==> config.mk <==
export PLATFORM = asap7
export DESIGN_NAME = store_arbiter
export DESIGN_NICKNAME = d
export VERILOG_FILES = /design/src/rtl/store_arbiter.sv
export SDC_FILE = /design/constraint.sdc
export NUM_CORES = 1
export LEC_CHECK = 0
export BUFFER_PORTS_ARGS = -buffer_cell BUFx4_ASAP7_75t_R
export CAP_MARGIN = 0
export CORE_MARGIN = 1
export CORE_UTILIZATION = 53
export CORNER = BC
export CTS_CLUSTER_SIZE = 14
export DETAILED_ROUTE_END_ITERATION = 16
export HOLD_SLACK_MARGIN = 12.0
export PLACE_DENSITY = 0.86
export SETUP_SLACK_MARGIN = 30.0
export SKIP_LAST_GASP = 1
export SLEW_MARGIN = 5
export SYNTH_ARGS = -nofsm -noshare
export SYNTH_HDL_FRONTEND = slang
export SYNTH_SLANG_ARGS = --single-unit
==> constraint.sdc <==
# times in ps, capacitances in fF
create_clock -name clk -period 260 [get_ports clk]
set_input_delay 26 -clock clk [delete_from_list [all_inputs] [get_ports clk]]
set_output_delay 26 -clock clk [all_outputs]
set_load 5 [all_outputs]
==> src/rtl/store_arbiter.sv <==
// Two-port (fetch/data) arbiter in front of a single-cycle 32x8 store, round-robin on ties.
// Define STORE_ARB_LOADER_EN to add a fixed-priority loader port.
module store_arbiter (
    input  logic       clk,
    input  logic       rst,
    input  logic       f_req,
    input  logic [4:0] f_addr,
    output logic       f_ack,
    input  logic       d_req,
    input  logic       d_we,
    input  logic [4:0] d_addr,
    input  logic [7:0] d_wdata,
    output logic       d_ack,
`ifdef STORE_ARB_LOADER_EN
    input  logic       l_req,
    input  logic       l_we,
    input  logic [4:0] l_addr,
    input  logic [7:0] l_wdata,
    output logic       l_ack,
`endif
    output logic [7:0] rdata,
    output logic       ms_read,
    output logic       ms_write,
    output logic [4:0] ms_addr,
    output logic [7:0] ms_wdata,
    input  logic [7:0] ms_rdata
);

    typedef enum logic [1:0] {IDLE, ACCESS, ACK} state_t;

    localparam logic [1:0] ID_F = 2'd0;
    localparam logic [1:0] ID_D = 2'd1;
`ifdef STORE_ARB_LOADER_EN
    localparam logic [1:0] ID_L = 2'd2;
`endif

    state_t      state_reg, state_next;
    logic [1:0]  id_reg, id_next;
    logic [4:0]  addr_reg, addr_next;
    logic        we_reg, we_next;
    logic [7:0]  wdata_reg, wdata_next;
    logic        last_data_reg, last_data_next;
    logic [7:0]  rdata_reg, rdata_next;
    logic        pick_data;

    // Data wins when alone, or on a tie when fetch was granted last.
    assign pick_data = d_req && (!f_req || !last_data_reg);

    always_ff @(posedge clk or negedge rst) begin
        if (!rst) begin
            state_reg     <= IDLE;
            id_reg        <= ID_F;
            addr_reg      <= '0;
            we_reg        <= 1'b0;
            wdata_reg     <= '0;
            last_data_reg <= 1'b0;
            rdata_reg     <= '0;
        end else begin
            state_reg     <= state_next;
            id_reg        <= id_next;
            addr_reg      <= addr_next;
            we_reg        <= we_next;
            wdata_reg     <= wdata_next;
            last_data_reg <= last_data_next;
            rdata_reg     <= rdata_next;
        end
    end

    always_comb begin
        state_next     = state_reg;
        id_next        = id_reg;
        addr_next      = addr_reg;
        we_next        = we_reg;
        wdata_next     = wdata_reg;
        last_data_next = last_data_reg;
        rdata_next     = rdata_reg;
        case (state_reg)
            IDLE: begin
`ifdef STORE_ARB_LOADER_EN
                // Loader pre-empts both ports and leaves the round-robin pointer alone.
                if (l_req) begin
                    state_next = ACCESS;
                    id_next    = ID_L;
                    addr_next  = l_addr;
                    we_next    = l_we;
                    wdata_next = l_wdata;
                end else
`endif
                if (f_req || d_req) begin
                    state_next = ACCESS;
                    if (pick_data) begin
                        id_next        = ID_D;
                        addr_next      = d_addr;
                        we_next        = d_we;
                        wdata_next     = d_wdata;
                        last_data_next = 1'b1;
                    end else begin
                        id_next        = ID_F;
                        addr_next      = f_addr;
                        we_next        = 1'b0;
                        wdata_next     = '0;
                        last_data_next = 1'b0;
                    end
                end
            end
            ACCESS: begin
                state_next = ACK;
                if (!we_reg) begin
                    rdata_next = ms_rdata;
                end
            end
            ACK: begin
                state_next = IDLE;
            end
            default: begin
                state_next = IDLE;
            end
        endcase
    end

    // Store strobes are decoded from the state register so an async reset kills them at once.
    assign ms_read  = (state_reg == ACCESS) && !we_reg;
    assign ms_write = (state_reg == ACCESS) && we_reg;
    assign ms_addr  = (state_reg == ACCESS) ? addr_reg  : 5'd0;
    assign ms_wdata = (state_reg == ACCESS) ? wdata_reg : 8'd0;

    assign f_ack = (state_reg == ACK) && (id_reg == ID_F);
    assign d_ack = (state_reg == ACK) && (id_reg == ID_D);
`ifdef STORE_ARB_LOADER_EN
    assign l_ack = (state_reg == ACK) && (id_reg == ID_L);
`endif
    assign rdata = rdata_reg;

endmodule

Word level (Yosys, flattened, before mapping)
Index checks and enable logic that the tools add are counted.
{"block": "word_totals", "regBits": 27, "latchBits": 0, "ram_bits": 0, "rom_bits": 0, "inputBits": 31, "out_inout_bits": 25, "n_memories": 0}
{"block": "classes", "addsub": 0, "n_mul": 0, "div": 0, "order_cmp": 0, "n_eq_ne": 4, "shifts": 0, "n_mux": 9, "bitwise": 1, "reduce_logical": 14}
{"cell": "$mux 8", "n": 2}
{"cell": "$mux 5", "n": 2}
{"cell": "$logic_and 1x1->1", "n": 5}
{"cell": "$eq 2x1->1 const B", "n": 2}
{"cell": "$logic_not 2->1", "n": 2}
{"cell": "$pmux 2 s2", "n": 1}
{"cell": "$reduce_and 2->1", "n": 2}
{"cell": "$logic_not 1->1", "n": 3}
{"cell": "$mux 1", "n": 3}
{"cell": "$eq 2x2->1 const B", "n": 1}
{"cell": "$logic_or 1x1->1", "n": 2}
{"cell": "$mux 2", "n": 1}
{"cell": "$ne 2x2->1 const B", "n": 1}
{"cell": "$not 1->1", "n": 1}

Longest topological paths before layout
Gate-level depths: netlist of the first run.
{"block": "logic_depth", "word_depth": 4, "ltp_mapped": 6, "mapped_depth_nobuf": 4}

Worst setup path before layout of the first run
OpenSTA, ideal clock, no wires.
{"block": "synth_timing", "kind": "reg2out", "startpoint": "register state_reg[0]", "endpoint": "output ms_addr[0]", "arrival_time_ps": 134.4, "required_time_ps": 234.0, "slack_ps": 99.6, "path_stages_with_launch": 5, "path_buffers": 1, "cell_sequence": "DFFASRHQNx1 INVx2 BUFx2 NAND2x1 NOR2x1"}
{"block": "synth_via", "elab_chain_cells": 2}
{"element": "from (decl)", "line_no": "37", "text": "state_t state_reg, state_next;"}
{"element": "from (signal assigned)", "line_no": "59", "text": "state_reg <= state_next;"}
{"element": "$eq 2x1->1", "line_no": "124", "text": "assign ms_addr = (state_reg == ACCESS) ? addr_reg : 5'd0;"}
{"element": "$mux 5", "line_no": "124"}
{"element": "to (decl)", "line_no": "24", "text": "output logic [4:0] ms_addr,"}
Every way passes these cells.

Worst setup path in the final report of the first run
{"block": "layout_timing", "startpoint": "register state_reg[1]", "endpoint": "output ms_addr[0]"}
Same word-level chain as after synthesis.

==> flow_summary_export.csv, run 1 <==
group,metric,value,unit
worst_setup_path,rrSetupSlack,57,ps
die,io_pins,56,
global_route,grt_max_degree,26,
sta,timing.final.max_slew_violations,0,
route,postRouteAntennaNets,0,
sta,slew_headroom,58.5,%
worst_setup_path,cp_top_family,"flip-flops",
final_layout,area_growth,55.3,%
synth,synthFlopType,"DFFASRHQNx1",
worst_setup_path,crit_start,"state_reg[1]$_DFFE_PN0P_",
cts,clock_latency,37,ps
route,wl_m3,215,um
route,drt_wl_total,419,um
sta,rsz0062_at_grt,"false",
worst_setup_path,cp.arrival,193,ps
worst_setup_path,timing.rr.start,"state_reg[1]$_DFFE_PN0P_",
cts,cts_buffer_depth,2,
global_route,grt_pass1_vias,1552,
synth,syn-cell-area,17.8,um^2
worst_setup_path,crit_cells,4,
power_and_ir_drop,report.power.total,0.000913,W
sta,hold_viol,0,
sta,post-route-period-util,84.3,%
die,die_area,60.7,um^2
worst_setup_path,cp_num_buf_inv,2,
worst_hold_path,hold_depth,3,
sta,hold_ws,15.6,ps
final_layout,drive_gt1_share,42.0,%
synth,synth_area_leaders,"DFFASRHQNx1 53%, AO32x1 6.6%, NOR2x1 6.4%",
sta,tns,0,ps
route,dr_total_vias,1498,
worst_setup_path,worstSetupPathType,"flip-flop to primary output",
worst_setup_path,cp-end-kind,"primary output",
synth,ys_seq_area_share,53.4,%
synth,yosysUniqueCellTypes,20,
power_and_ir_drop,worst_ir_drop_vdd,20200,uV
worst_hold_path,hold_path.startpoint,"ms_rdata[3]",
cts,cts_tree,"built",
global_route,grt_usage,9.02,%
die,core_area,32.5,um^2
route,drt_iter0_markers,29,
synth,ys.warnings.count,1,
worst_setup_path,crit_path_max_incr_delay,66,ps
placed_design,dp_slack,76.1,ps
sta,skew,3.37,ps
power_and_ir_drop,p_leak,13.0,nW
worst_hold_path,hold_path.class,"input pin to flip-flop",
route,m4_length,42,um
synth,avgSynthCellArea,0.149,um^2
die,die_h,7.79,um
die,start_util,54.7,%
worst_setup_path,worstPathRequired,234,ps
outcome,status,"finished clean",
sta,fmax,4560,MHz
synth,synth-seq-cells,25,
cts,cts_root_buf,"BUFx2",
worst_setup_path,critPathSlowestCell,"DFFASRHQNx1",
worst_setup_path,cp_max_fo,9,
sta,setup_viol,0,
route,routedWlPerCell,1.56,um
cts,numCtsBuffers,3,
sta,tightest_slew,133,ps
die,die_x,7.79,um
job,maxCapViolations,0,
die,num_rows,21,
route,drc,0,
placed_design,io_buffers,55,
cts,htreeDepth,1,
power_and_ir_drop,powerDensity,33100,nW/um^2
synth,synthCells,119,
worst_setup_path,start_kind,"flip-flop",
synth,synth_common_cells,"25 x DFFASRHQNx1, 22 x INVx1, 13 x NOR2x1, 12 x AND3x1, 10 x AO32x1",
route,via_per_inst,5.59,
route,m2_length,127,um
synth,synth_top_area_cell,"DFFASRHQNx1",
synth,async_flop_share,100,%
sta,setup_slack,40.9,ps
synth,synth_top_area_share,53.4,%
worst_setup_path,crit_chain,"BUFx3 -> NAND2x1 -> NOR2x1 -> BUFx4",
worst_setup_path,r2r_cells,5,
final_layout,antennaDiodeCount,0,
synth,synth_most_common_cell,"DFFASRHQNx1",
global_route,grt_overflow,0,
placed_design,hpwlAfterDp,309,um
global_route,grt_pass1_wl,692,um
final_layout,layout.nets,258,
cts,clkTransAtPathRegs,32,ps
sta,finalCriticalPeriod,219,ps
cts,numClockSinks,25,
placed_design,gp_congestion,0.485,
route,drt-pass1-iter-count,4,
cts,post-cts-setup-buffers,0,
[metrics by stage]
step           util (%)  area (um^2)  cells
6_report           85.0         27.6    268
5_1_grt            85.0         27.6    268
4_1_cts            84.9         27.6    268
3_5_place_dp       77.0         25.0    235
3_3_place_gp       77.0         25.0    235
2_1_floorplan         -         18.8    143
[cells in the final DEF (no fill, tap or decap), types with 2 or more instances in the layout]
cell type and instances:
AO21x1 7, INVx1 22, AO32x1 10, AND3x1 11, BUFx2 32, AOI21x1 5
AOI22x1 5, NAND2x1 6, OAI21x1 2, TIEHIx1 25, NOR2x1 13, DFFASRHQNx1 25
BUFx3 2, BUFx4 55
[per-layer routing]
metal / global-route usage [%] / share of wire [%]
M3: 20.4 / 51
M4: 3.57 / 10
M2: 16.3 / 30
M5: 3.78 / 7.9
M6: 0 / 0
M7: 0 / 0
[worst paths after layout]
kind / end
min reg2reg: wdata_reg[6]$_DFFE_PN0P_
min: rdata[3]$_DFFE_PN0P_
max in group asynchronous: wdata_reg[0]$_DFFE_PN0P_
min in group asynchronous: wdata_reg[4]$_DFFE_PN0P_
max reg2reg: addr_reg[2]$_DFFE_PN0P_
max: ms_addr[0]
[logic make-up after synthesis]
family / after synthesis / share of synthesized area, %
DFF: 25 / 53.4
and+or+nand+nor: 32 / 16.1
AOI/OAI and AO/OA: 31 / 19.9
other: 1 / 0.246
buffers and inverters: 30 / 10.4
[power breakdown]
part / internal, W / switching [W] / total [W]
registers: 0.000245 / 0.0000571 / 0.000302
clock network: 0.0000420 / 0.0000444 / 0.0000864
logic: 0.000240 / 0.000284 / 0.000525
[worst min-delay path, cell delays in order]
cell and delay [ps]:
BUFx2 10, BUFx4 17, AO21x1 14
[cell type report]
class / instances / area (um^2)
repair buffers: 86 / 7.90
clock buffers: 4 / 0.452
multi-input cells: 63 / 6.40
well taps: 42 / 1.22
inverters: 23 / 1.02
flip-flops and latches: 25 / 9.48
fillers: 157 / 4.88
tie cells: 25 / 1.09
[what timing repair did]
action | CTS | global route
hold buffers | 29 | 0
setup endpoints to repair | 0 | 1
endpoints found under the hold margin | 47 | 0
gates resized for setup | 0 | 1
No activity file was read; power rests on OpenSTA's default activity.
==> inputs of run 2 (changes only) <==
CORE_UTILIZATION = 44   (was 53)
PLACE_DENSITY = 0.76   (was 0.86)
clock period = 186 ps   (was 260 ps; I/O delays follow)
==> flow_summary_export.csv, run 2 (same netlist as run 1, synthesis figures left out) <==
group,metric,value,unit
power_and_ir_drop,worst_ir_drop_vdd,14500,uV
power_and_ir_drop,netSwitchingPower,0.000641,W
cts,numClockSinks,25,
power_and_ir_drop,p_leak,18.6,nW
cts,numCtsBuffers,3,
route,dr_total_vias,1821,
final_layout,mostFrequentLayoutCells,"62 x BUFx2, 39 x BUFx4, 25 x DFFASRHQNx1, 25 x TIEHIx1, 25 x BUFx6f",
sta,hold_ws,12.3,ps
power_and_ir_drop,p_sw_share,41.0,%
sta,timing.final.max_slew_violations,0,
route,drc,0,
final_layout,drive_gt1_share,55.1,%
power_and_ir_drop,pwr-share-comb,65.1,%
power_and_ir_drop,clkPwrFrac,7.9,%
worst_setup_path,cp_max_fo,5,
placed_design,io_buffers,55,
cts,cts_buffer_depth,2,
power_and_ir_drop,powerDensity,46800,nW/um^2
cts,cts_tree,"built",
cts,clkTransAtPathRegs,32,ps
worst_setup_path,worstPathRequired,167,ps
power_and_ir_drop,report.power.total,0.00156,W
worst_hold_path,hold_path.class,"input pin to flip-flop",
die,die_h,8.35,um
outcome,status,"finished clean",
sta,setup_viol,0,
die,die_area,69.8,um^2
power_and_ir_drop,p_seq_share,27.0,%
route,postRouteAntennaNets,0,
sta,slew_headroom,73.5,%
job,maxCapViolations,0,
sta,tightest_slew,84.9,ps
final_layout,final_cells,318,
worst_setup_path,rrSetupSlack,21,ps
sta,skew,3.05,ps
cts,cts_root_buf,"BUFx2",
placed_design,hpwlAfterDp,317,um
die,die_x,8.35,um
die,core_area,39.2,um^2
sta,finalCriticalPeriod,182,ps
sta,post-route-period-util,97.6,%
route,drt-pass1-iter-count,2,
global_route,grt_usage,9.63,%
final_layout,layout_commonest_cell,"BUFx2",
die,start_util,45.3,%
global_route,grt_pass1_vias,1775,
global_route,grt_max_degree,26,
route,drt_wl_total,552,um
die,num_rows,23,
route,via_per_inst,5.73,
sta,rsz0062_at_grt,"true",
sta,tns,0,ps
sta,fmax,5510,MHz
worst_setup_path,start_kind,"flip-flop",
final_layout,fin_util,85.2,%
route,routedWlPerCell,1.74,um
worst_setup_path,worstSetupPathType,"flip-flop to primary output",
placed_design,gp_congestion,0.487,
cts,htreeDepth,1,
power_and_ir_drop,intPower,0.000923,W
cts,clock_latency,37,ps
placed_design,dpl.cell_count,242,
worst_setup_path,cp.arrival,163,ps
sta,hold_viol,0,
die,io_pins,56,
final_layout,area_growth,88.3,%
final_layout,antennaDiodeCount,0,
route,drt_iter0_markers,51,
worst_setup_path,cp-end-kind,"primary output",
global_route,grt_overflow,0,
global_route,grt_pass1_wl,824,um
final_layout,layout.nets,304,
==> run 2: cell types whose count changed in the layout (fill, tap and decap cells not counted), moves of 2 or more <==
cell     before  now
BUFx2        32   62
BUFx6f        0   25
BUFx4        55   39
NOR2x1       13    6
NOR2x2        0    7
BUFx3         2    7
BUFx12f       0    2
==> run 2: area by class of cell <==
type	instances	area [um^2]
clock buffers	4	0.452
fillers	153	5.79
inverters	23	1.05
multi-input cells	63	6.97
flip-flops and latches	25	9.48
well taps	46	1.34
tie cells	25	1.09
repair buffers	132	13.1
==> run 2: worst paths after layout <==
kind                                               start                  endpoint  cells past startpoint
worst max-delay path            state_reg[0]$_DFFE_PN0P_               ms_wdata[5]                      4
worst min register to register   addr_reg[3]$_DFFE_PN0P_   addr_reg[3]$_DFFE_PN0P_                      1
max in group asynchronous                            rst  wdata_reg[2]$_DFFE_PN0P_                      3
worst max register to register  state_reg[0]$_DFFE_PN0P_      rdata[1]$_DFFE_PN0P_                      7
worst min-delay path                               d_req   addr_reg[1]$_DFFE_PN0P_                      4
min in group asynchronous                            rst  wdata_reg[1]$_DFFE_PN0P_                      3
==> run 2: per-stage QoR <==
step                      setup WS, ps  instance area (um^2)
after CTS                         8.88                  32.2
after floorplan                   33.0                  18.8
final                             4.40                  33.4
after global placement            32.8                  25.4
after global routing             0.881                  33.4
after detailed placement          28.3                  25.4
==> run 2: worst max-delay path, stage by stage, from the launching register on <==
cell	delay [ps]
DFFASRHQNx1	52
INVx2	18
BUFx6f	17
AND3x1	21
BUFx6f	16
==> run 2: metal layers <==
metal	global-route usage [%]	vias up	routed length, um
M6	0	0	0
M3	22.0	149	301
M2	18.3	957	156
M4	2.30	41	57
M5	4.19	0	37
M7	0	-	0
M1	-	674	-
==> run 2: power groups by stage <==
stage / Clock, W / Sequential (W) / Combinational, W
2_1_floorplan: 0 / 0.000416 / 0.000532
3_3_place_gp: 0 / 0.000420 / 0.000704
3_5_place_dp: 0 / 0.000424 / 0.000714
4_1_cts: 0.000122 / 0.000410 / 0.000899
5_1_grt: 0.000126 / 0.000428 / 0.00105
6_report: 0.000123 / 0.000423 / 0.00102
==> run 2: timing repair <==
action	CTS	global route
endpoints found under the hold margin	47	0
setup endpoints to repair	25	33
pin swaps	2	9
setup buffers	7	3
resized for setup	43	20
cloned	3	1
hold buffers	58	0
==> inputs of run 3 (changes only) <==
ABC_AREA = 1   (was unset)
CORE_UTILIZATION = 46   (was 44)
PLACE_DENSITY = 0.78   (was 0.76)
==> flow_summary_export.csv, run 3 <==
group,metric,value,unit
synth,synth_most_common_cell,"INVx1",
route,drc,0,
sta,rsz0062_at_grt,"true",
route,postRouteAntennaNets,0,
cts,cts_buffer_depth,2,
placed_design,hpwlAfterDp,341,um
power_and_ir_drop,worst_ir_drop_vdd,10700,uV
sta,slew_headroom,73.9,%
cts,clock_latency,38,ps
sta,timing.final.max_slew_violations,0,
worst_setup_path,worstSetupPathType,"flip-flop to primary output",
sta,post-route-period-util,92.4,%
sta,tns,0,ps
synth,synthFlopType,"DFFASRHQNx1",
power_and_ir_drop,p_leak,19.5,nW
final_layout,drive_gt1_share,48.7,%
synth,ys.warnings.count,1,
die,die_h,8.61,um
sta,fmax,5820,MHz
cts,clkTransAtPathRegs,35,ps
route,dr_total_vias,1917,
route,drt_iter0_markers,20,
job,maxCapViolations,0,
cts,cts_root_buf,"BUFx2",
synth,async_flop_share,100,%
global_route,grt_pass1_wl,868,um
cts,numCtsBuffers,3,
synth,synthCells,147,
global_route,grt_overflow,0,
route,drt-pass1-iter-count,3,
synth,synth_top_area_cell,"DFFASRHQNx1",
sta,skew,4.72,ps
die,core_area,42.3,um^2
sta,tightest_slew,83.6,ps
final_layout,final_cells,352,
synth,yosysUniqueCellTypes,13,
final_layout,area_growth,76.2,%
synth,synth-seq-cells,25,
placed_design,io_buffers,55,
die,die_x,8.61,um
die,die_area,74.1,um^2
die,start_util,47.4,%
cts,htreeDepth,1,
route,via_per_inst,5.45,
worst_hold_path,hold_path.class,"input pin to asynchronous set/reset pin",
sta,hold_viol,0,
route,routedWlPerCell,1.52,um
power_and_ir_drop,powerDensity,41400,nW/um^2
worst_setup_path,worstPathRequired,167,ps
worst_setup_path,start_kind,"flip-flop",
sta,setup_viol,0,
final_layout,mostFrequentLayoutCells,"60 x BUFx2, 38 x BUFx4, 34 x OAI21x1",
placed_design,gp_congestion,0.500,
outcome,status,"finished clean",
cts,cts_tree,"built",
synth,synth_common_cells,"36 x INVx1, 34 x OAI21x1, 25 x DFFASRHQNx1, 16 x AND3x1, 14 x NOR2x1",
global_route,grt_pass1_vias,1977,
synth,avgSynthCellArea,0.137,um^2
global_route,grt_usage,9.08,%
final_layout,layout.nets,336,
power_and_ir_drop,report.power.total,0.00147,W
die,io_pins,56,
synth,syn-cell-area,20.1,um^2
final_layout,antennaDiodeCount,0,
synth,synth_top_area_share,47.2,%
synth,synth_area_leaders,"DFFASRHQNx1 47%, OAI21x1 20%, INVx1 7.8%",
route,drt_wl_total,534,um
synth,ys_seq_area_share,47.2,%
final_layout,layout_commonest_cell,"BUFx2",
cts,numClockSinks,25,
worst_setup_path,cp.arrival,153,ps
worst_setup_path,cp-end-kind,"primary output",
sta,finalCriticalPeriod,172,ps
die,num_rows,24,
worst_setup_path,cp_max_fo,3,
global_route,grt_max_degree,26,
placed_design,dpl.cell_count,275,
run 3: worst max-delay path: stages, from the launching register on:
cell,delay [ps]
DFFASRHQNx1,57
INVx2,16
NOR2x2,12
NAND2x2,10
INVx2,7
BUFx6f,14
run 3: path summary, 6_finish.rpt:
check	cells past startpoint	startpoint	end	slack (ps)
max reg2reg	7	state_reg[1]$_DFFE_PN0P_	rdata[4]$_DFFE_PN0P_	24
max	5	state_reg[1]$_DFFE_PN0P_	ms_read	14
min reg2reg	1	rdata[0]$_DFFE_PN0P_	rdata[0]$_DFFE_PN0P_	40
max in group asynchronous	3	rst	rdata[4]$_DFFE_PN0P_	148
min	3	rst	addr_reg[0]$_DFFE_PN0P_	11
min in group clk	5	d_wdata[4]	wdata_reg[4]$_DFFE_PN0P_	17
run 3: layout make-up:
class,instances,area [um^2]
Clock buffer,4,0.292
Fill cell,170,6.97
Inverter,37,1.68
Multi-Input combinational cell,79,8.51
Sequential cell,25,9.48
Tap cell,48,1.40
Tie cell,25,1.09
Timing Repair Buffer,134,12.9
run 3: cell families (layout without fill, tap and decap cells):
| group | after synthesis | in the layout | share of synthesized area [%] |
|---|---|---|---|
| AO/OA/AOI/OAI | 43 | 43 | 25.0 |
| buffers and inverters | 43 | 175 | 10.9 |
| AND/OR/NAND/NOR | 35 | 36 | 16.7 |
| flip-flops | 25 | 25 | 47.2 |
| other | 1 | 25 | 0.218 |
run 3: timing repair:
item	in CTS	in global routing
cloned	3	0
resized for setup	45	5
pin swaps	5	3
setup buffers	9	5
hold endpoints to repair	47	0
hold buffers	56	0
endpoints found under the setup margin	36	39
run 3: per-stage QoR:
step                hold WS, ps  utilization, %  instance area (um^2)  setup WS (ps)
floorplan                  1.70               -                  21.2           26.6
global placement           27.0            66.6                  28.2           24.8
detailed placement         27.0            66.6                  28.2           21.8
CTS                        16.9            82.1                  34.8           15.6
global route               15.4            83.5                  35.4           10.7
finish                     11.5            83.5                  35.4           14.2
run 3: where the power goes:
group | switching, W | internal, W | total, W
Clock | 0.0000634 | 0.0000290 | 0.0000924
Sequential | 0.0000579 | 0.000348 | 0.000406
Combinational | 0.000533 | 0.000435 | 0.000968
Total | 0.000654 | 0.000812 | 0.00147
run 3: metal layers:
| metal | GRT usage (%) | wire length, um | vias up | share of wire, % |
|---|---|---|---|---|
| M1 | - | - | 745 | - |
| M2 | 16.1 | 154 | 1010 | 29 |
| M3 | 21.0 | 301 | 120 | 56 |
| M4 | 3.13 | 44 | 42 | 8.2 |
| M5 | 3.45 | 33 | 0 | 6.2 |
| M6 | 0 | 0 | 0 | 0 |
| M7 | 0 | 0 | - | 0 |
